**src/rtl/tensor_cfg_pkg.sv**
```systemverilog
// Shared types and field helpers for the tensor config dispatcher.
// Config word layout, MSB-first: operator, sub_op, src_dim, dstn_dim,
// src_addr, dstn_addr, in_size, out_size. The descriptor is the word minus operator.
package tensor_cfg_pkg;

  localparam int unsigned OP_W     = 5;
  localparam int unsigned RANK     = 4;
  localparam int unsigned DIM_W    = 10;
  localparam int unsigned ADDR_W   = 11;
  localparam int unsigned SZ_W     = 3;
  localparam int unsigned MAX_SIZE = 4;
  localparam int unsigned DIMS_W   = RANK * DIM_W;
  localparam int unsigned CFG_W    = 2*OP_W + 2*DIMS_W + 2*ADDR_W + 2*SZ_W;
  localparam int unsigned DESC_W   = CFG_W - OP_W;

  typedef struct packed {
    logic [OP_W-1:0]   op_code;
    logic [OP_W-1:0]   sub_op;
    logic [DIMS_W-1:0] src_dim;
    logic [DIMS_W-1:0] dstn_dim;
    logic [ADDR_W-1:0] src_addr;
    logic [ADDR_W-1:0] dstn_addr;
    logic [SZ_W-1:0]   in_size;
    logic [SZ_W-1:0]   out_size;
  } cfg_t;

  typedef enum logic [1:0] {
    ERR_NONE     = 2'd0,
    ERR_ZERO_DIM = 2'd1,
    ERR_SIZE     = 2'd2,
    ERR_OP       = 2'd3
  } err_code_e;

  typedef enum logic [1:0] {
    ST_IDLE,
    ST_CHECK,
    ST_DISPATCH,
    ST_DROP
  } state_e;

  function automatic logic [OP_W-1:0] get_operator(input cfg_t cfg);
    return cfg.op_code;
  endfunction

  // Element idx of a dimension vector
  function automatic logic [DIM_W-1:0] get_dim(input logic [DIMS_W-1:0] dims,
                                               input int unsigned idx);
    return dims[idx*DIM_W +: DIM_W];
  endfunction

  function automatic logic [DESC_W-1:0] strip_operator(input cfg_t cfg);
    logic [CFG_W-1:0] raw;
    raw = cfg;
    return raw[DESC_W-1:0];
  endfunction

  function automatic logic has_zero_dim(input logic [DIMS_W-1:0] dims);
    logic zero;
    zero = 1'b0;
    for (int unsigned i = 0; i < RANK; i++) begin
      if (get_dim(dims, i) == '0) zero = 1'b1;
    end
    return zero;
  endfunction

endpackage

```
**src/rtl/tensor_cfg_if.sv**
```systemverilog
// Config-in / descriptor-out stream bundle.
// slave: dispatcher side; master: host + engine side.
interface tensor_cfg_if
  import tensor_cfg_pkg::*;
#(
  parameter int unsigned NUM_CH = 4
) ();

  logic [CFG_W-1:0]         cfg_in_tdata;
  logic                     cfg_in_tvalid;
  logic                     cfg_in_tready;
  logic [NUM_CH*DESC_W-1:0] desc_out_tdata;
  logic [NUM_CH-1:0]        desc_out_tvalid;
  logic [NUM_CH-1:0]        desc_out_tready;

  modport slave (
    input  cfg_in_tdata, cfg_in_tvalid,
    output cfg_in_tready,
    output desc_out_tdata, desc_out_tvalid,
    input  desc_out_tready
  );

  modport master (
    output cfg_in_tdata, cfg_in_tvalid,
    input  cfg_in_tready,
    input  desc_out_tdata, desc_out_tvalid,
    output desc_out_tready
  );

endinterface

```
**src/rtl/tensor_cfg_fifo.sv**
```systemverilog
// Synchronous count-based FIFO.
// Ports: clock, reset_n (sync, active-low), push/wdata, pop/rdata (show-ahead), full, empty.
module tensor_cfg_fifo #(
  parameter int unsigned WIDTH = 8,
  parameter int unsigned DEPTH = 8
) (
  input  logic             clock,
  input  logic             reset_n,
  input  logic             push,
  input  logic [WIDTH-1:0] wdata,
  input  logic             pop,
  output logic [WIDTH-1:0] rdata,
  output logic             full,
  output logic             empty
);

  localparam int unsigned PTR_W = (DEPTH > 1) ? $clog2(DEPTH) : 1;
  localparam int unsigned CNT_W = PTR_W + 1;

  logic [WIDTH-1:0] mem [DEPTH];
  logic [PTR_W-1:0] wr_ptr_q, rd_ptr_q;
  logic [CNT_W-1:0] count_q;
  logic             do_push, do_pop;

  assign do_push = push && !full;
  assign do_pop  = pop && !empty;
  assign full    = (count_q == CNT_W'(DEPTH));
  assign empty   = (count_q == '0);
  assign rdata   = mem[rd_ptr_q];

  // Pointers wrap naturally at the power-of-2 depth
  always_ff @(posedge clock) begin
    if (!reset_n) begin
      wr_ptr_q <= '0;
      rd_ptr_q <= '0;
      count_q  <= '0;
    end else begin
      if (do_push) wr_ptr_q <= wr_ptr_q + PTR_W'(1);
      if (do_pop)  rd_ptr_q <= rd_ptr_q + PTR_W'(1);
      case ({do_push, do_pop})
        2'b10:   count_q <= count_q + CNT_W'(1);
        2'b01:   count_q <= count_q - CNT_W'(1);
        default: count_q <= count_q;
      endcase
    end
  end

  // Storage
  always_ff @(posedge clock) begin
    if (do_push) mem[wr_ptr_q] <= wdata;
  end

endmodule

```
**src/rtl/tensor_cfg_dispatcher.sv**
```systemverilog
// Buffers packed tensor-op configs, validates them and routes the
// operator-stripped descriptor to one of NUM_CH engine stream channels.
// Ports: clock, reset_n (sync, active-low); bus (config in / per-channel
// descriptor out streams); err_valid pulse, err_code (held), err_cnt/nop_cnt.
module tensor_cfg_dispatcher
  import tensor_cfg_pkg::*;
#(
  parameter int unsigned NUM_CH   = 4,
  parameter int unsigned IN_DEPTH = 8,
  parameter int unsigned CNT_W    = 16
) (
  input  logic             clock,
  input  logic             reset_n,
  tensor_cfg_if.slave      bus,
  output logic             err_valid,
  output logic [1:0]       err_code,
  output logic [CNT_W-1:0] err_cnt,
  output logic [CNT_W-1:0] nop_cnt
);

  localparam int unsigned CH_W = (NUM_CH > 1) ? $clog2(NUM_CH) : 1;

  logic              fifo_full, fifo_empty, fifo_pop, cfg_ready;
  logic [CFG_W-1:0]  fifo_rdata;
  state_e            state_q, state_d;
  cfg_t              dec_q;
  logic [CH_W-1:0]   ch_q;
  logic [OP_W-1:0]   chk_op;
  logic              chk_nop;
  err_code_e         chk_code;
  logic [CH_W-1:0]   chk_ch;
  logic              load;
  logic [NUM_CH-1:0] slot_valid_q, slot_free;
  logic [DESC_W-1:0] slot_data_q [NUM_CH];
  logic              err_valid_q;
  err_code_e         err_code_q;
  logic [CNT_W-1:0]  err_cnt_q, nop_cnt_q;

  // Ready is held low in reset so every output reads 0 there
  assign cfg_ready         = reset_n && !fifo_full;
  assign bus.cfg_in_tready = cfg_ready;

  tensor_cfg_fifo #(
    .WIDTH (CFG_W),
    .DEPTH (IN_DEPTH)
  ) u_fifo (
    .clock   (clock),
    .reset_n (reset_n),
    .push    (bus.cfg_in_tvalid && cfg_ready),
    .wdata   (bus.cfg_in_tdata),
    .pop     (fifo_pop),
    .rdata   (fifo_rdata),
    .full    (fifo_full),
    .empty   (fifo_empty)
  );

  // Classification of the decode word, highest priority first
  always_comb begin
    chk_op   = get_operator(dec_q);
    chk_nop  = (chk_op == '0);
    chk_ch   = CH_W'(chk_op - OP_W'(1));
    chk_code = ERR_NONE;
    if (32'(chk_op) > NUM_CH)
      chk_code = ERR_OP;
    else if (has_zero_dim(dec_q.src_dim) || has_zero_dim(dec_q.dstn_dim))
      chk_code = ERR_ZERO_DIM;
    else if (32'(dec_q.in_size) > MAX_SIZE || 32'(dec_q.out_size) > MAX_SIZE)
      chk_code = ERR_SIZE;
  end

  // A slot can take a new descriptor if empty or draining this cycle
  assign slot_free = ~slot_valid_q | bus.desc_out_tready;

  // Next-state; a dispatch may pop the next word on the same edge
  always_comb begin
    state_d  = state_q;
    fifo_pop = 1'b0;
    load     = 1'b0;
    unique case (state_q)
      ST_IDLE: begin
        if (!fifo_empty) begin
          fifo_pop = 1'b1;
          state_d  = ST_CHECK;
        end
      end
      ST_CHECK: begin
        state_d = (!chk_nop && chk_code == ERR_NONE) ? ST_DISPATCH : ST_DROP;
      end
      ST_DISPATCH: begin
        if (slot_free[ch_q]) begin
          load = 1'b1;
          if (!fifo_empty) begin
            fifo_pop = 1'b1;
            state_d  = ST_CHECK;
          end else begin
            state_d = ST_IDLE;
          end
        end
      end
      ST_DROP: state_d = ST_IDLE;
      default: state_d = ST_IDLE;
    endcase
  end

  // State, target channel and error/status reporting
  always_ff @(posedge clock) begin
    if (!reset_n) begin
      state_q     <= ST_IDLE;
      ch_q        <= '0;
      err_valid_q <= 1'b0;
      err_code_q  <= ERR_NONE;
      err_cnt_q   <= '0;
      nop_cnt_q   <= '0;
    end else begin
      state_q     <= state_d;
      err_valid_q <= 1'b0;
      if (state_q == ST_CHECK) begin
        ch_q <= chk_ch;
        if (chk_nop) begin
          if (~&nop_cnt_q) nop_cnt_q <= nop_cnt_q + CNT_W'(1);
        end else if (chk_code != ERR_NONE) begin
          err_valid_q <= 1'b1;
          err_code_q  <= chk_code;
          if (~&err_cnt_q) err_cnt_q <= err_cnt_q + CNT_W'(1);
        end
      end
    end
  end

  // Decode register
  always_ff @(posedge clock) begin
    if (fifo_pop) dec_q <= fifo_rdata;
  end

  // Channel slot valids: load wins over a same-edge drain
  always_ff @(posedge clock) begin
    if (!reset_n) begin
      slot_valid_q <= '0;
    end else begin
      for (int unsigned c = 0; c < NUM_CH; c++) begin
        if (load && ch_q == CH_W'(c))
          slot_valid_q[c] <= 1'b1;
        else if (bus.desc_out_tready[c])
          slot_valid_q[c] <= 1'b0;
      end
    end
  end

  // Channel slot payloads
  always_ff @(posedge clock) begin
    for (int unsigned c = 0; c < NUM_CH; c++) begin
      if (load && ch_q == CH_W'(c)) slot_data_q[c] <= strip_operator(dec_q);
    end
  end

  for (genvar g = 0; g < NUM_CH; g++) begin : g_out
    assign bus.desc_out_tdata[g*DESC_W +: DESC_W] = slot_data_q[g];
  end

  assign bus.desc_out_tvalid = slot_valid_q;
  assign err_valid           = err_valid_q;
  assign err_code            = err_code_q;
  assign err_cnt             = err_cnt_q;
  assign nop_cnt             = nop_cnt_q;

endmodule

```
**src/flat_wrapper.sv**
```systemverilog
// flat-port wrapper written by rule: the top's interface ports become plain ports
module tensor_cfg_dispatcher_flat import tensor_cfg_pkg::*;
#(
  parameter int unsigned NUM_CH   = 4,
  parameter int unsigned IN_DEPTH = 8,
  parameter int unsigned CNT_W    = 16
)
  (clock, reset_n, err_valid, err_code, err_cnt, nop_cnt, bus_cfg_in_tdata, bus_cfg_in_tvalid, bus_cfg_in_tready, bus_desc_out_tdata, bus_desc_out_tvalid, bus_desc_out_tready);
  tensor_cfg_if #(.NUM_CH(NUM_CH)) bus_i ();
  input  logic clock;
  input  logic reset_n;
  output logic err_valid;
  output logic [1:0] err_code;
  output logic [CNT_W-1:0] err_cnt;
  output logic [CNT_W-1:0] nop_cnt;
  input wire logic [$bits(bus_i.cfg_in_tdata)-1:0] bus_cfg_in_tdata;
  input wire logic [$bits(bus_i.cfg_in_tvalid)-1:0] bus_cfg_in_tvalid;
  output wire logic [$bits(bus_i.cfg_in_tready)-1:0] bus_cfg_in_tready;
  output wire logic [$bits(bus_i.desc_out_tdata)-1:0] bus_desc_out_tdata;
  output wire logic [$bits(bus_i.desc_out_tvalid)-1:0] bus_desc_out_tvalid;
  input wire logic [$bits(bus_i.desc_out_tready)-1:0] bus_desc_out_tready;
  assign bus_i.cfg_in_tdata = bus_cfg_in_tdata;
  assign bus_i.cfg_in_tvalid = bus_cfg_in_tvalid;
  assign bus_cfg_in_tready = bus_i.cfg_in_tready;
  assign bus_desc_out_tdata = bus_i.desc_out_tdata;
  assign bus_desc_out_tvalid = bus_i.desc_out_tvalid;
  assign bus_i.desc_out_tready = bus_desc_out_tready;
  tensor_cfg_dispatcher #(.NUM_CH(NUM_CH), .IN_DEPTH(IN_DEPTH), .CNT_W(CNT_W)) u_core (.clock(clock), .reset_n(reset_n), .bus(bus_i), .err_valid(err_valid), .err_code(err_code), .err_cnt(err_cnt), .nop_cnt(nop_cnt));
endmodule
```
**config.mk**
```make
export PLATFORM = ihp-sg13g2
export DESIGN_NAME = tensor_cfg_dispatcher_flat
export DESIGN_NICKNAME = d
export VERILOG_FILES = /design/src/rtl/tensor_cfg_pkg.sv /design/src/rtl/tensor_cfg_if.sv /design/src/rtl/tensor_cfg_fifo.sv /design/src/rtl/tensor_cfg_dispatcher.sv /design/src/flat_wrapper.sv
export SDC_FILE = /design/constraint.sdc
export NUM_CORES = 1
export LEC_CHECK = 0
export ABC_AREA = 1
export BUFFER_PORTS_ARGS = -buffer_cell sg13g2_buf_4
export CAP_MARGIN = 0
export CORE_ASPECT_RATIO = 1.4
export CORE_MARGIN = 30
export CORE_UTILIZATION = 45
export CTS_CLUSTER_DIAMETER = 150
export DETAILED_ROUTE_END_ITERATION = 10
export PLACE_DENSITY = 0.65
export SYNTH_ARGS = -nofsm -noshare
export SYNTH_HDL_FRONTEND = slang
export SYNTH_SLANG_ARGS = --single-unit
export TNS_END_PERCENT = 20
```
**constraint.sdc**
```tcl
create_clock -name clock -period 2.41 [get_ports clock]
set_input_delay 0.1205 -clock clock [delete_from_list [all_inputs] [get_ports clock]]
set_output_delay 0.1205 -clock clock [all_outputs]
set_load 0.1 [all_outputs]
```
# Word-level counts from Yosys, hierarchy flattened
# Memory sizes are Yosys's and may differ from the RTL's. A register that Yosys moved wholly into a read port is not among the register bits.
# Index checks and enable logic that the tools add are counted.
dict set report totals {
  romBits 0
  ram_bits 1396
  inputBits 125
  out_inout_bits 492
  word_cells 141
  memories 2
  latch_bits 0
  regBits 53
}
dict set report classes {
  multipliers 0
  n_lt_le_gt_ge 4
  n_mux 54
  n_div 0
  eq_ne 11
  bitwise_logic 7
  n_addsub 7
  n_shift 0
  reduce_logical 43
}
# memory depth width rd rd_clocked_by_memory_dff wr line_no
set mem_list {}
lappend mem_list {u_core.u_fifo.mem 8 118 1 1 1 tensor_cfg_fifo.sv:20} ;# logic [WIDTH-1:0] mem [DEPTH];
lappend mem_list {u_core.slot_data_q 4 113 4 0 1 tensor_cfg_dispatcher.sv:34} ;# logic [DESC_W-1:0] slot_data_q [NUM_CH];
# cell n
set op_table {}
lappend op_table {{two-way mux 113 bit} 3}
lappend op_table {{OR reduction 113 bit} 3}
lappend op_table {{logical NOT 10 bit} 8}
lappend op_table {{two-way mux 1 bit} 39}
lappend op_table {{adder 16 x 1 -> 16 bit (second input constant)} 2}
lappend op_table {{AND reduction 16 bit} 2}
lappend op_table {{two-way mux 2 bit} 8}
lappend op_table {{nonzero test 2 bit} 6}
lappend op_table {{== test 2 bit (second input constant)} 5}
lappend op_table {{logical AND 1 bit} 9}
lappend op_table {{case mux 2 bit (4 select lines)} 1}
lappend op_table {{case mux 4 bit (2 select lines)} 1}
lappend op_table {{adder 3 x 1 -> 3 bit (second input constant)} 2}
lappend op_table {{== test 2 x 1 -> 1 bit (second input constant)} 3}
lappend op_table {{greater-than comparator 3 bit (second input constant)} 2}
lappend op_table {{logical NOT 2 bit} 3}
lappend op_table {{AND reduction 3 bit} 2}
lappend op_table {{greater-than comparator 5 x 3 -> 1 bit (second input constant)} 1}
lappend op_table {{logical NOT 5 bit} 1}
lappend op_table {{inverter 1 bit} 5}
lappend op_table {{adder 4 x 1 -> 4 bit (second input constant)} 1}
lappend op_table {{== test 4 bit (second input constant)} 1}
lappend op_table {{logical NOT 4 bit} 1}
lappend op_table {{inverter 4 bit} 1}
lappend op_table {{13 further kinds} 16}

# Longest topological paths before layout
# Gate-level depths: netlist of the first run.
dict set report logic_depth {
  ltp_word 13
  mapped_depth 15
  depth_no_buf 12
}

# By module
# Synthesis of the first run repeated with hierarchy kept, for this count alone.
dict set report unflattened {
  hier_cells 7636
  hier_area_um2 128437.9
}
# mod instances area_per_inst_um2 seq_area_each_um2 cells_each
set modules_own_cells {}
lappend modules_own_cells {tensor_cfg_fifo 1 84710.9 46882.3 5331}
lappend modules_own_cells {tensor_cfg_dispatcher 1 43727.0 30030.1 2305}

# Least setup slack after synthesis of the first run
# OpenSTA, ideal clock, no wires.
dict set report synth_timing {
  path_type {reg-to-reg}
  start {register u_core.u_fifo.count_q[2]}
  end {memory u_core.u_fifo.mem[7][105] (netlist name)}
  t_arrival_ns 1.861
  setup_time_ns 0.127
  period_less_slack_ns 1.989
  slack_ns 0.421
  required_ns 2.283
  n_path_buf 5
  path_stages_with_launch 13
  path_cell_list {dfrbpq_1 -> buf_2 -> nor3_1 -> a21oi_1 -> nand2_1 -> inv_1 -> nand2_1 -> nor2_1 -> buf_1 -> buf_2 -> buf_4 -> buf_4 -> a21oi_1}
}
dict set report synth_between {
  elab_chain_len 7
}
# element line_no
set synth_lines {}
lappend synth_lines {{start, declared} tensor_cfg_fifo.sv:22} ;# logic [CNT_W-1:0] count_q;
lappend synth_lines {{start signal, assigned} tensor_cfg_fifo.sv:41} ;# 2'b10: count_q <= count_q + CNT_W'(1);
lappend synth_lines {{start signal, assigned} tensor_cfg_fifo.sv:42} ;# 2'b01: count_q <= count_q - CNT_W'(1);
lappend synth_lines {{start signal, assigned} tensor_cfg_fifo.sv:43} ;# default: count_q <= count_q;
lappend synth_lines {{== test 4 bit} tensor_cfg_fifo.sv:27} ;# assign full = (count_q == CNT_W'(DEPTH));
lappend synth_lines {{logical NOT 1 bit} tensor_cfg_dispatcher.sv:40} ;# assign cfg_ready = reset_n && !fifo_full;
lappend synth_lines {{logical AND 1 bit} tensor_cfg_dispatcher.sv:40}
lappend synth_lines {{net bus_cfg_in_tready} flat_wrapper.sv:18} ;# output wire logic [$bits(bus_i.cfg_in_tready)-1:0] bus_cfg_in_tready;
lappend synth_lines {{logical AND 1 bit} tensor_cfg_dispatcher.sv:49} ;# .push (bus.cfg_in_tvalid && cfg_ready),
lappend synth_lines {{logical AND 1 bit} tensor_cfg_fifo.sv:25} ;# assign do_push = push && !full;
lappend synth_lines {{two-way mux 1 bit} tensor_cfg_fifo.sv:50} ;# if (do_push) mem[wr_ptr_q] <= wdata;
lappend synth_lines {{two-way mux 1 bit (not written as such)} tensor_cfg_fifo.sv:50}
lappend synth_lines {{end, declared} tensor_cfg_fifo.sv:20}
# The timed path passes the listed nets, and every way through them passes these cells.

# Worst setup path in the final report of the first run
dict set report layout_timing {
  start {register u_core.u_fifo.count_q[0]}
  end {register, netlist name u_core.dec_q[35]}
}
dict set report layout_between {
  elab_chain_len 4
}
# element line_no
set layout_lines {}
lappend layout_lines {{logical NOT 4 bit *} tensor_cfg_fifo.sv:28} ;# assign empty = (count_q == '0);
lappend layout_lines {{two-way mux 1 bit *} {tensor_cfg_dispatcher.sv:81, tensor_cfg_dispatcher.sv:92}}
lappend layout_lines {{two-way mux 1 bit} tensor_cfg_dispatcher.sv:90} ;# if (slot_free[ch_q]) begin
lappend layout_lines {{case mux 1 bit (2 select lines) *} tensor_cfg_dispatcher.sv:79} ;# unique case (state_q)
# Mark *: on every way between the ends. The rest lies on a longest branch, timed or not.
# A chain may end at the register's enable or synchronous reset.

==> results of run 1 <==
power by group through the flow:
stage	sequential, mW	combinational, mW	clock, mW
floorplan	53.4	8.37	0
global placement	46.0	24.8	0
detailed placement	46.1	25.0	0
CTS	45.9	25.2	22.9
global route	46.3	27.0	23.8
finish	45.8	25.0	22.8
flip-flops by register name, indices dropped and copies added (netlist names):
name and cells:
u_core.bus.desc_out_tvalid 4, u_core.ch_q 2, u_core.chk_op 5, u_core.dec_q 113
u_core.err_cnt 16, u_core.err_code 2, u_core.err_valid 1, u_core.nop_cnt 16
u_core.slot_data_q 452, u_core.state_q 2, u_core.u_fifo.count_q 4, u_core.u_fifo.mem 944
u_core.u_fifo.rd_ptr_q 3, u_core.u_fifo.wr_ptr_q 3
worst paths after layout:
kind,start,to,cells after the start
setup / recovery,u_core.u_fifo.count_q[0],u_core.dec_q[35],10
hold / removal,bus_cfg_in_tdata[81],u_core.u_fifo.mem[7][81],4
setup reg to reg,u_core.u_fifo.count_q[0],u_core.dec_q[35],10
hold reg to reg,u_core.u_fifo.mem[1][110],u_core.u_fifo.mem[1][110],2
metal layers:
layer | vias up | share of wire | global-route usage
Metal4 | 8 | 0.025 | 0.002415
Metal3 | 968 | 0.47 | 0.1898
Metal2 | 25334 | 0.50 | 0.2559
Metal5 | - | 0.00017 | 0
Metal1 | 28412 | - | -
cell families after synthesis:
group	Yosys count	synth area share
buffers and inverters	938	0.05626
flip-flops	1567	0.6297
multiplexers	84	0.01250
AO/OA/AOI/OAI	2098	0.1665
XOR/XNOR	15	0.001786
AND/OR/NAND/NOR	2105	0.1332
other	1	0.00005953
synthesized netlist by cell type, drive strengths merged:
library cell / count / area (um^2)
nand4: 14 / 152.4
a21o: 45 / 571.5
inv: 400 / 2183
nand2b: 152 / 1379
or2: 1 / 9.072
tiehi: 1 / 7.258
nand2: 1506 / 10970
nor4: 36 / 391.9
buf: 538 / 4676
nor2: 174 / 1281
mux2: 84 / 1524
dfrbpq: 1567 / 76770
xor2: 5 / 72.58
and3: 1 / 12.70
xnor2: 10 / 145.2
nor2b: 75 / 687.7
a22oi: 111 / 1204
a221oi: 161 / 2337
and2: 1 / 9.072
a21oi: 245 / 2250
nand3: 100 / 907.2
o21ai: 1536 / 13930
nor3: 45 / 437.3
through the flow:
stage / hold slack (ns) / worst slack [ns] / total power [mW] / cells / area, um^2
3_5_place_dp: 0.2784 / 0.05734 / 71.10 / 9309 / 144500
6_report: 0.2283 / 0.2645 / 93.68 / 9685 / 157900
5_1_grt: 0.07616 / 0.03081 / 97.14 / 9683 / 157900
3_3_place_gp: 0.2753 / 0.2261 / 70.72 / 9306 / 144500
2_1_floorplan: 0.2199 / 0.4212 / 61.77 / 8374 / 133300
4_1_cts: 0.05457 / 0.08043 / 94.02 / 9683 / 157900
layout make-up:
type                    count  share of cell area
tie cells                1567             0.07203
diodes                      2          0.00006895
inverters                 400             0.01382
repair buffers           1597              0.1138
clock inverters             1          0.00003448
multi-input cells        4302              0.2425
clock buffers             249             0.07154
flip-flops and latches   1567              0.4862
worst register-to-register path: cells and delay by family, from the launching register on:
kind / cells / stage delay (ns)
and+or+nand+nor: 5 / 0.82
DFF: 1 / 0.18
buffers and inverters: 4 / 0.89
AOI/OAI and AO/OA: 1 / 0.14
timing repair:
action / in CTS / in global routing
endpoints found under the hold margin: 946 / 0
hold buffers: 124 / 0
endpoints found under the setup margin: 0 / 9
resized for setup: 0 / 1
==> metrics, run 1 <==
status finished, violations left; clock buffer count from CTS 245; R2R Setup Slk 0.26 ns; max-fanout violation count 1; largest net degree at the start of global routing 17; setup TNS 0 ns; Yosys warning count 1; Multi-input gate area between 0.03 and 0.04 mm^2; startpoint types register; initial antenna violation count 6; P_sw 28.09 mW; Skew-Pair Late Insertion Delay 0.45 ns; sequential area share after synthesis 0.6297; setup violators final 0; Sw Ratio 0.2999; WP data arrival 2.47 ns; vias per cell ~5.7; critical path fanouts, max 8; Synth Instances 6808; FMAX 466.1 MHz; initial DRC count 2619; most frequent cells in the layout 1567 x dfrbpq_1, 1567 x tiehi, 1536 x o21ai_1; CTS Buffer Depth 4; Clock transition at path regs 0.03 ns; Clock Tree Root buf_16; Total GRT Usage 0.1106; DRT Pass-1 Iters 5; Residual DRC 0; Buffers & Inverters on Critical Path 4; routed vias 54722; Std-Cell Core Area ~0.27 mm^2; Comb pwr share 0.267; die area 0.3379 mm^2; CTS tree done; post-DP HPWL 236300 um; Final Hold Vio Count 0; Slew Viols, Final 0; Area growth, synth to finish 29.51%; Tightest Pin Transition about 0.46 ns; GPL Wtd Cong roughly 0.58; wire length on Metal3 140300 um; max cap viols 0; fin crit period 2.146 ns; Slew HR 0.8151; sequential share of power 0.489; grt ovf 0; share of cells above drive strength 1 0.1061; P per Cell Area 593.3 mW/mm^2; Final period util 0.8903; first-pass GRT wire length around 430000 um; # fillers 14011; synthesized flop and latch total around 1600; WL final 297200 um; syn_area_per_cell around 18 um^2; CP max stage delay 0.30 ns; Worst Skew 0.01444 ns; number of port buffers 616; worst-path cell chain nor3_1 -> buf_1 -> nor2b_1 -> nor2_1 -> nand2_1 -> buf_2 -> buf_2 -> buf_1 -> nor3_1 -> a21o_1; Die H 675.9 um; Slowest cell on crit path buf_2; Distinct cells, synth 32; Cell Rows 162; Initial Util 0.4533; P_leak 7965 nW; Worst setup EP type register; fin util 0.5870; wire per inst 30.69 um; DR WL Metal4 7436 um; vias in the first global route roughly 56000; H-tree levels 5; CP Class reg -> reg; failing checks fanout limit; Mapped Area 0.1219 mm^2; n_taps 0; Max VDD drop between 30000 and 40000 uV; Final Net Count 9805; Metal2 wire length 149400 um; Hold Crit Class in -> reg; Clk pwr share 0.243; internal power 65.58 mW; Req. time, crit path between 2 and 3 ns; setup bufs post-CTS 0; family with the most delay on the worst path buffers and inverters; Die X-Extent between 400 and 500 um; number of top-level pins 617; RSZ-0062 raised after global routing false; count of clock tree sinks 1567; register area 0.07677 mm^2; post-route ant nets 0
No activity file was read; power rests on OpenSTA's default activity.
==> inputs of run 2 (changes only) <==
Settings changed: ABC_AREA 1 to default, CORE_UTILIZATION 45 to 34, PLACE_DENSITY 0.65 to 0.52.
==> run 2 against run 1 <==
  * The run still ends with fanout limit unresolved
  * Setup slack better by 0.094 ns
  * First-iteration DRC count is 51% lower
  * Clock power hardly changed
  * Sequential cell count stayed put
  * Register-to-register slack better by 0.09 ns
  * Critical endpoint is now u_core.err_cnt[8]
  * Cell count is 27% lower
  * Utilization is 16 points lower
  * Largest power group unchanged
  * Combinational power is 5% higher
  * Count of clock-buffer cells in the layout stayed put
  * Maximum frequency is 4.6% higher
==> metrics, run 2 <==
cell taking the most area after synthesis dfrbpq_1; vias in the first global route 43646 (-22%); status finished, violations left; R2R depth 8 (-2); WL final 268000 um (-9.8%); CP Class reg -> reg; wire per inst 38.13 um (+24%); max-fanout violation count 1 (unchanged); GPL Wtd Cong 0.5618 (-3.8%); hold depth 2 (-2); Yosys warning count 1 (unchanged); first-pass GRT wire length 381000 um (-12%); CTS tree done; DRT Pass-1 Iters 4 (-1); hold endpoint u_core.chk_op[3]; top-count cell post-synth dfrbpq_1; Biggest register u_core.u_fifo.mem; Total GRT Usage 0.07624 (-0.03433); Clock Tree Root buf_16; largest net degree at the start of global routing 9 (-8); Die X-Extent 570.8 um (+14%); hold_ws 0.2813 ns (+0.05294 ns); max cap viols 0 (unchanged); Hold Crit Start u_core.chk_op[3]; initial DRC count 1291 (-51%); number of port buffers 616 (unchanged); max FFs per register 944 (unchanged); startpoint types register; Worst setup EP type register; setup violators final 0 (unchanged); critical path fanouts, max 6 (-2); H-tree levels 5 (unchanged); grt ovf 0 (unchanged); Cell Rows 189 (+17%); syn_area_per_cell 27.50 um^2 (+54%); Final Net Count 7143 (-27%); most frequent cells after synthesis 1567 x dfrbpq_1, 1412 x mux2_1, 312 x buf_1, 237 x mux4_1, 134 x nand2_1; number of top-level pins 617 (unchanged); # fillers 20666 (+47%); Area growth, synth to finish 25.95%; top cells by area, synth dfrbpq_1 62%, mux2_1 21%, mux4_1 7.3%; die area 0.4424 mm^2 (+31%); Multi-input gate area 0.04132 mm^2 (+7.9%); Hold Crit Class reg -> reg; register area 0.07677 mm^2 (unchanged); share of cells above drive strength 1 0.1481 (+0.04204); synthesized flop and latch total 1567 (unchanged); Worst Skew 0.01326 ns (-0.001178 ns); Skew-Pair Late Insertion Delay 0.41 ns (-0.04 ns); reg2reg start u_core.dec_q[31]; post-route ant nets 0 (unchanged); RR Endpoint u_core.err_cnt[8]; ys flop type dfrbpq_1; Clock transition at path regs 0.03 ns (about the same); Max VDD drop 12030 uV (-64%); most frequent cells in the layout 1567 x dfrbpq_1, 1567 x tiehi, 1412 x mux2_1; post-DP HPWL 208800 um (-12%); post-route total power 94.95 mW (+1.4%); initial antenna violation count 8 (+2); Synth Instances 4516 (-34%); failing checks fanout limit; Std-Cell Core Area 0.3645 mm^2 (+36%); vias per cell 5.536 (-2.0%); fin crit period 2.052 ns (-0.09367 ns); Initial Util 0.3407 (-0.1126); P per Cell Area 607.1 mW/mm^2 (+2.3%); Slew Viols, Final 0 (unchanged); clock buffer count from CTS 237 (-3.3%); count of clock tree sinks 1567 (unchanged); Final period util 0.8514 (-0.03887); Final Hold Vio Count 0 (unchanged); Slew HR 0.7803 (-0.03473); Yosys top cell area share 0.6182 (-0.01150); Mapped Area 0.1242 mm^2 (+1.9%); Distinct cells, synth 34 (+6.3%); sequential area share after synthesis 0.6182 (-0.01150); Die H 775.1 um (+15%); largest registers u_core.u_fifo.mem x944, u_core.slot_data_q x452, u_core.dec_q x113; FMAX 487.4 MHz (+4.6%); n_taps 0 (unchanged); Req. time, crit path 2.70 ns (-0.04 ns); Residual DRC 0 (unchanged); P_leak 14190 nW (+78%); Tightest Pin Transition 0.5508 ns (+0.08707 ns); CTS Buffer Depth 4 (unchanged); fin util 0.4290 (-0.1580); R2R Setup Slk 0.36 ns (+0.09 ns); routed vias 38920 (-29%); WP data arrival 2.34 ns (-0.13 ns); RSZ-0062 raised after global routing false
run 2: worst max path at each step:
stage / slack, ns / endpoint / depth (start not counted) / start
after floorplan: 0.65 / u_core.err_cnt[1] / 11 / u_core.err_cnt[1]
after global placement: -0.16 / u_core.err_cnt[5] / 7 / u_core.dec_q[30]
after detailed placement: -0.12 / u_core.err_cnt[10] / 7 / u_core.dec_q[31]
after CTS: 0.04 / u_core.dec_q[97] / 8 / u_core.bus.desc_out_tvalid[1]
after global routing: 0.002 / u_core.dec_q[97] / 6 / u_core.u_fifo.rd_ptr_q[0]
final: 0.36 / u_core.err_cnt[8] / 8 / u_core.dec_q[31]
run 2: final cells by class:
cell class | count | area share
flip-flops and latches | 1567 | 0.4908
multi-input cells | 2376 | 0.2642
repair buffers | 1253 | 0.09942
tie cells | 1567 | 0.07272
clock buffers | 249 | 0.07222
inverters | 16 | 0.0005569
clock inverters | 1 | 0.00003480
diodes | 1 | 0.00003480
run 2: timing repair:
| item | in CTS | in global routing |
|---|---|---|
| hold endpoints to repair | 955 | 0 |
| pin swaps | 2 | 0 |
| setup buffers | 2 | 0 |
| gates resized for setup | 1 | 2 |
| setup endpoints to repair | 15 | 3 |
| hold buffers | 124 | 0 |
run 2: worst max-delay path: stages (launching register included):
cell      delay (ns)
dfrbpq_1        0.23
nor4_2          0.29
nand3_1         0.42
nand3_1         0.29
nor4_2          0.10
buf_8           0.11
buf_1           0.09
nor4_1          0.19
mux2_1          0.20
run 2: cells by family (layout without fill, tap and decap cells):
| kind of cell | after synthesis | in the layout | synth area share |
|---|---|---|---|
| AOI/OAI and AO/OA | 263 | 263 | 0.01940 |
| xor gates and xnor gates | 23 | 23 | 0.002689 |
| buffers and inverters | 572 | 1519 | 0.04920 |
| DFF | 1567 | 1567 | 0.6182 |
| muxes | 1649 | 1649 | 0.2790 |
| other | 1 | 1568 | 0.00005845 |
| and+or+nand+nor | 441 | 441 | 0.03141 |
run 2: through the flow:
stage	setup TNS, ns	worst slack [ns]	cell area, um^2	cells
after floorplan	0	0.6509	135500	6082
after global placement	-1.883	-0.1597	143000	6653
after detailed placement	-1.201	-0.1246	143000	6653
after CTS	0	0.04420	156400	7029
after global routing	0	0.002240	156400	7029
final	0	0.3582	156400	7030
run 2: power by group:
part | internal, mW | switching [mW]
Clock | 15.0 | 7.98
Combinational | 10.5 | 15.7
Sequential | 43.0 | 2.77
Total | 68.5 | 26.4
run 2: metal layers:
metal   wire, um  GRT usage
Metal2    146200     0.1845
Metal4      1037          0
Metal3    120800     0.1257
Metal5        50          0
==> inputs of run 3 (changes only) <==
Settings changed: CTS_BUF_LIST from default to sg13g2_buf_8.
==> run 3 against run 2 <==
  * The flow now finishes without violations
  * Hold slack lost 0.035 ns
  * Sequential share of layout area grew 1.8 points
  * Count of clock-buffer cells in the layout is the same
  * Register-to-register slack is essentially flat
  * Combinational power is essentially flat
  * Via count is essentially flat
  * Non-clock buffer count is the same
  * Clock skew grew 0.0045 ns
  * Critical path depth is the same
  * Total power shrank 9.2%
==> metrics, run 3 (synthesized netlist as in run 2, its figures left out) <==
status finished clean; internal power 61.01 mW (-11%); post-route total power 86.19 mW (-9.2%); Std-Cell Core Area 0.3645 mm^2 (unchanged); largest net degree at the start of global routing 9 (unchanged); Slew HR 0.7597 (-0.02067); most common cell after layout, fill and taps aside tiehi; max cap viols 0 (unchanged); startpoint types register; GPL Wtd Cong 0.5618 (unchanged); number of port buffers 616 (unchanged); Cell Rows 189 (unchanged); Final period util 0.8497 (-0.001641); FMAX 488.3 MHz (+0.19%); P per Cell Area 570.9 mW/mm^2 (-6.0%); post-route ant nets 0 (unchanged); P_leak 14350 nW (+1.1%); max-fanout violation count 0 (-1); Final Hold Vio Count 0 (unchanged); Residual DRC 0 (unchanged); critical path fanouts, max 6 (unchanged); CP Class reg -> reg; share of cells above drive strength 1 0.1482 (about the same); # fillers 21108 (+2.1%); fin crit period 2.048 ns (-0.003954 ns); Max VDD drop 8675 uV (-28%); Most Crowded Layer GR Metal2; count of clock tree sinks 1567 (unchanged); Worst Skew 0.01778 ns (+0.004523 ns); Req. time, crit path 2.76 ns (+0.06 ns); P_sw 25.16 mW (-4.8%); RSZ-0062 raised after global routing false; Tightest Pin Transition 0.6026 ns (+0.05183 ns); clock buffer count from CTS 237 (unchanged); CP max stage delay 0.41 ns (about the same); CTS Buffer Depth 4 (unchanged); Die H 775.1 um (unchanged); final cell count without fillers 7030 (unchanged); placed insts 6653 (unchanged); post-DP HPWL 208800 um (unchanged); Initial Util 0.3407 (unchanged); initial DRC count 1360 (+5.3%); Area after DPL 0.1430 mm^2 (unchanged); Worst setup EP type register; Final Net Count 7143 (unchanged); fin util 0.4142 (-0.01487); setup violators final 0 (unchanged); Clock Tree Root buf_8; WL final 267800 um (about the same); setup TNS 0 ns (unchanged); number of top-level pins 617 (unchanged); H-tree levels 5 (unchanged); Clk pwr share 0.166 (-0.076); vias in the first global route 43633 (-0.030%); DRT Pass-1 Iters 4 (unchanged); CTS tree done; routed vias 38930 (+0.026%); wire per inst 38.10 um (about the same); grt ovf 0 (unchanged); Skew-Pair Late Insertion Delay 0.48 ns (+0.07 ns); die area 0.4424 mm^2 (unchanged); max FFs per register 944 (unchanged); Hold Crit Class in -> reg; n_taps 0 (unchanged); largest registers u_core.u_fifo.mem x944, u_core.slot_data_q x452, u_core.dec_q x113; most frequent cells in the layout 1567 x tiehi, 1566 x dfrbpq_1, 1412 x mux2_1; Slowest cell on crit path nand3_1; Clock transition at path regs 0.04 ns (about the same); first-pass GRT wire length 380800 um (about the same); worst-path cell chain nor4_2 -> nand3_1 -> nand3_1 -> nor4_2 -> buf_8 -> buf_1 -> nor4_1 -> mux2_1; Biggest register u_core.u_fifo.mem; Metal2 usage 0.1843 (about the same); Comb pwr share 0.304 (+0.028); Metal4 Use GR 0 (unchanged); Slew Viols, Final 0 (unchanged); Area growth, synth to finish 21.59%; initial antenna violation count 8 (unchanged); family with the most delay on the worst path simple AND/OR/NAND/NOR gates; WP data arrival 2.40 ns (+0.06 ns); Metal3 Use GR 0.1257 (about the same); Buffers & Inverters on Critical Path 2 (unchanged); Die X-Extent 570.8 um (unchanged); sequential share of power 0.530 (+0.048); Sw Ratio 0.2920 (+0.01357); Finished Cell Area 0.1510 mm^2 (-3.5%); vias per cell 5.538 (about the same); Total GRT Usage 0.07620 (about the same)
## run 3: cell count changes in the layout (fill, tap and decap cells not counted)
cell	previous run	this run
dfrbpq_2	0	1
buf_8	24	273
dfrbpq_1	1567	1566
buf_16	249	0
## run 3: layout make-up
cell class / count / area, um^2 / area share
clock buffers: 249 / 5873 / 0.03890
multi-input cells: 2376 / 41320 / 0.2737
tie cells: 1567 / 11370 / 0.07533
repair buffers: 1253 / 15550 / 0.1030
inverters: 16 / 87.09 / 0.0005768
clock inverters: 1 / 5.443 / 0.00003605
flip-flops and latches: 1567 / 76770 / 0.5085
diodes: 1 / 5.443 / 0.00003605
## run 3: per-stage QoR
step	hold WS (ns)	setup slack, ns
final	0.2462	0.3621
after global routing	0.09292	0.01521
after CTS	0.1079	0.03839
after detailed placement	0.2757	-0.1246
after global placement	0.2734	-0.1597
after floorplan	0.2605	0.6509
## run 3: timing repair
item,CTS,global route
hold buffers,124,0
endpoints found under the setup margin,15,3
setup buffers,2,0
pin swaps,2,1
endpoints found under the hold margin,964,0
gates resized for setup,1,3
## run 3: power by group through the flow
stage          sequential (mW)  clock [mW]  combinational, mW
2_1_floorplan             53.5           0               11.2
3_3_place_gp              46.1           0               26.5
3_5_place_dp              46.1           0               26.5
4_1_cts                   45.8        14.6               26.7
5_1_grt                   46.2        15.6               27.8
6_report                  45.6        14.3               26.2
## run 3: tightest hold or removal path, delay by kind of cell
| family | cells | cell delay (ns) |
|---|---|---|
| buffers and inverters | 2 | 0.46 |
| muxes | 1 | 0.11 |
## run 3: routing by layer
layer | wire length (um) | up-vias
Metal1 | - | 21014
Metal4 | 1806 | 6
Metal5 | 50 | -
Metal3 | 120800 | 156
Metal2 | 145200 | 17754
## run 3: final timing paths
check / cells past startpoint / start / endpoint / slack, ns
max reg2reg: 8 / u_core.dec_q[31] / u_core.err_cnt[8] / 0.36
min: 3 / bus_cfg_in_tdata[109] / u_core.u_fifo.mem[1][109] / 0.25
max: 8 / u_core.dec_q[31] / u_core.err_cnt[8] / 0.36
min reg2reg: 2 / u_core.chk_op[3] / u_core.chk_op[3] / 0.28
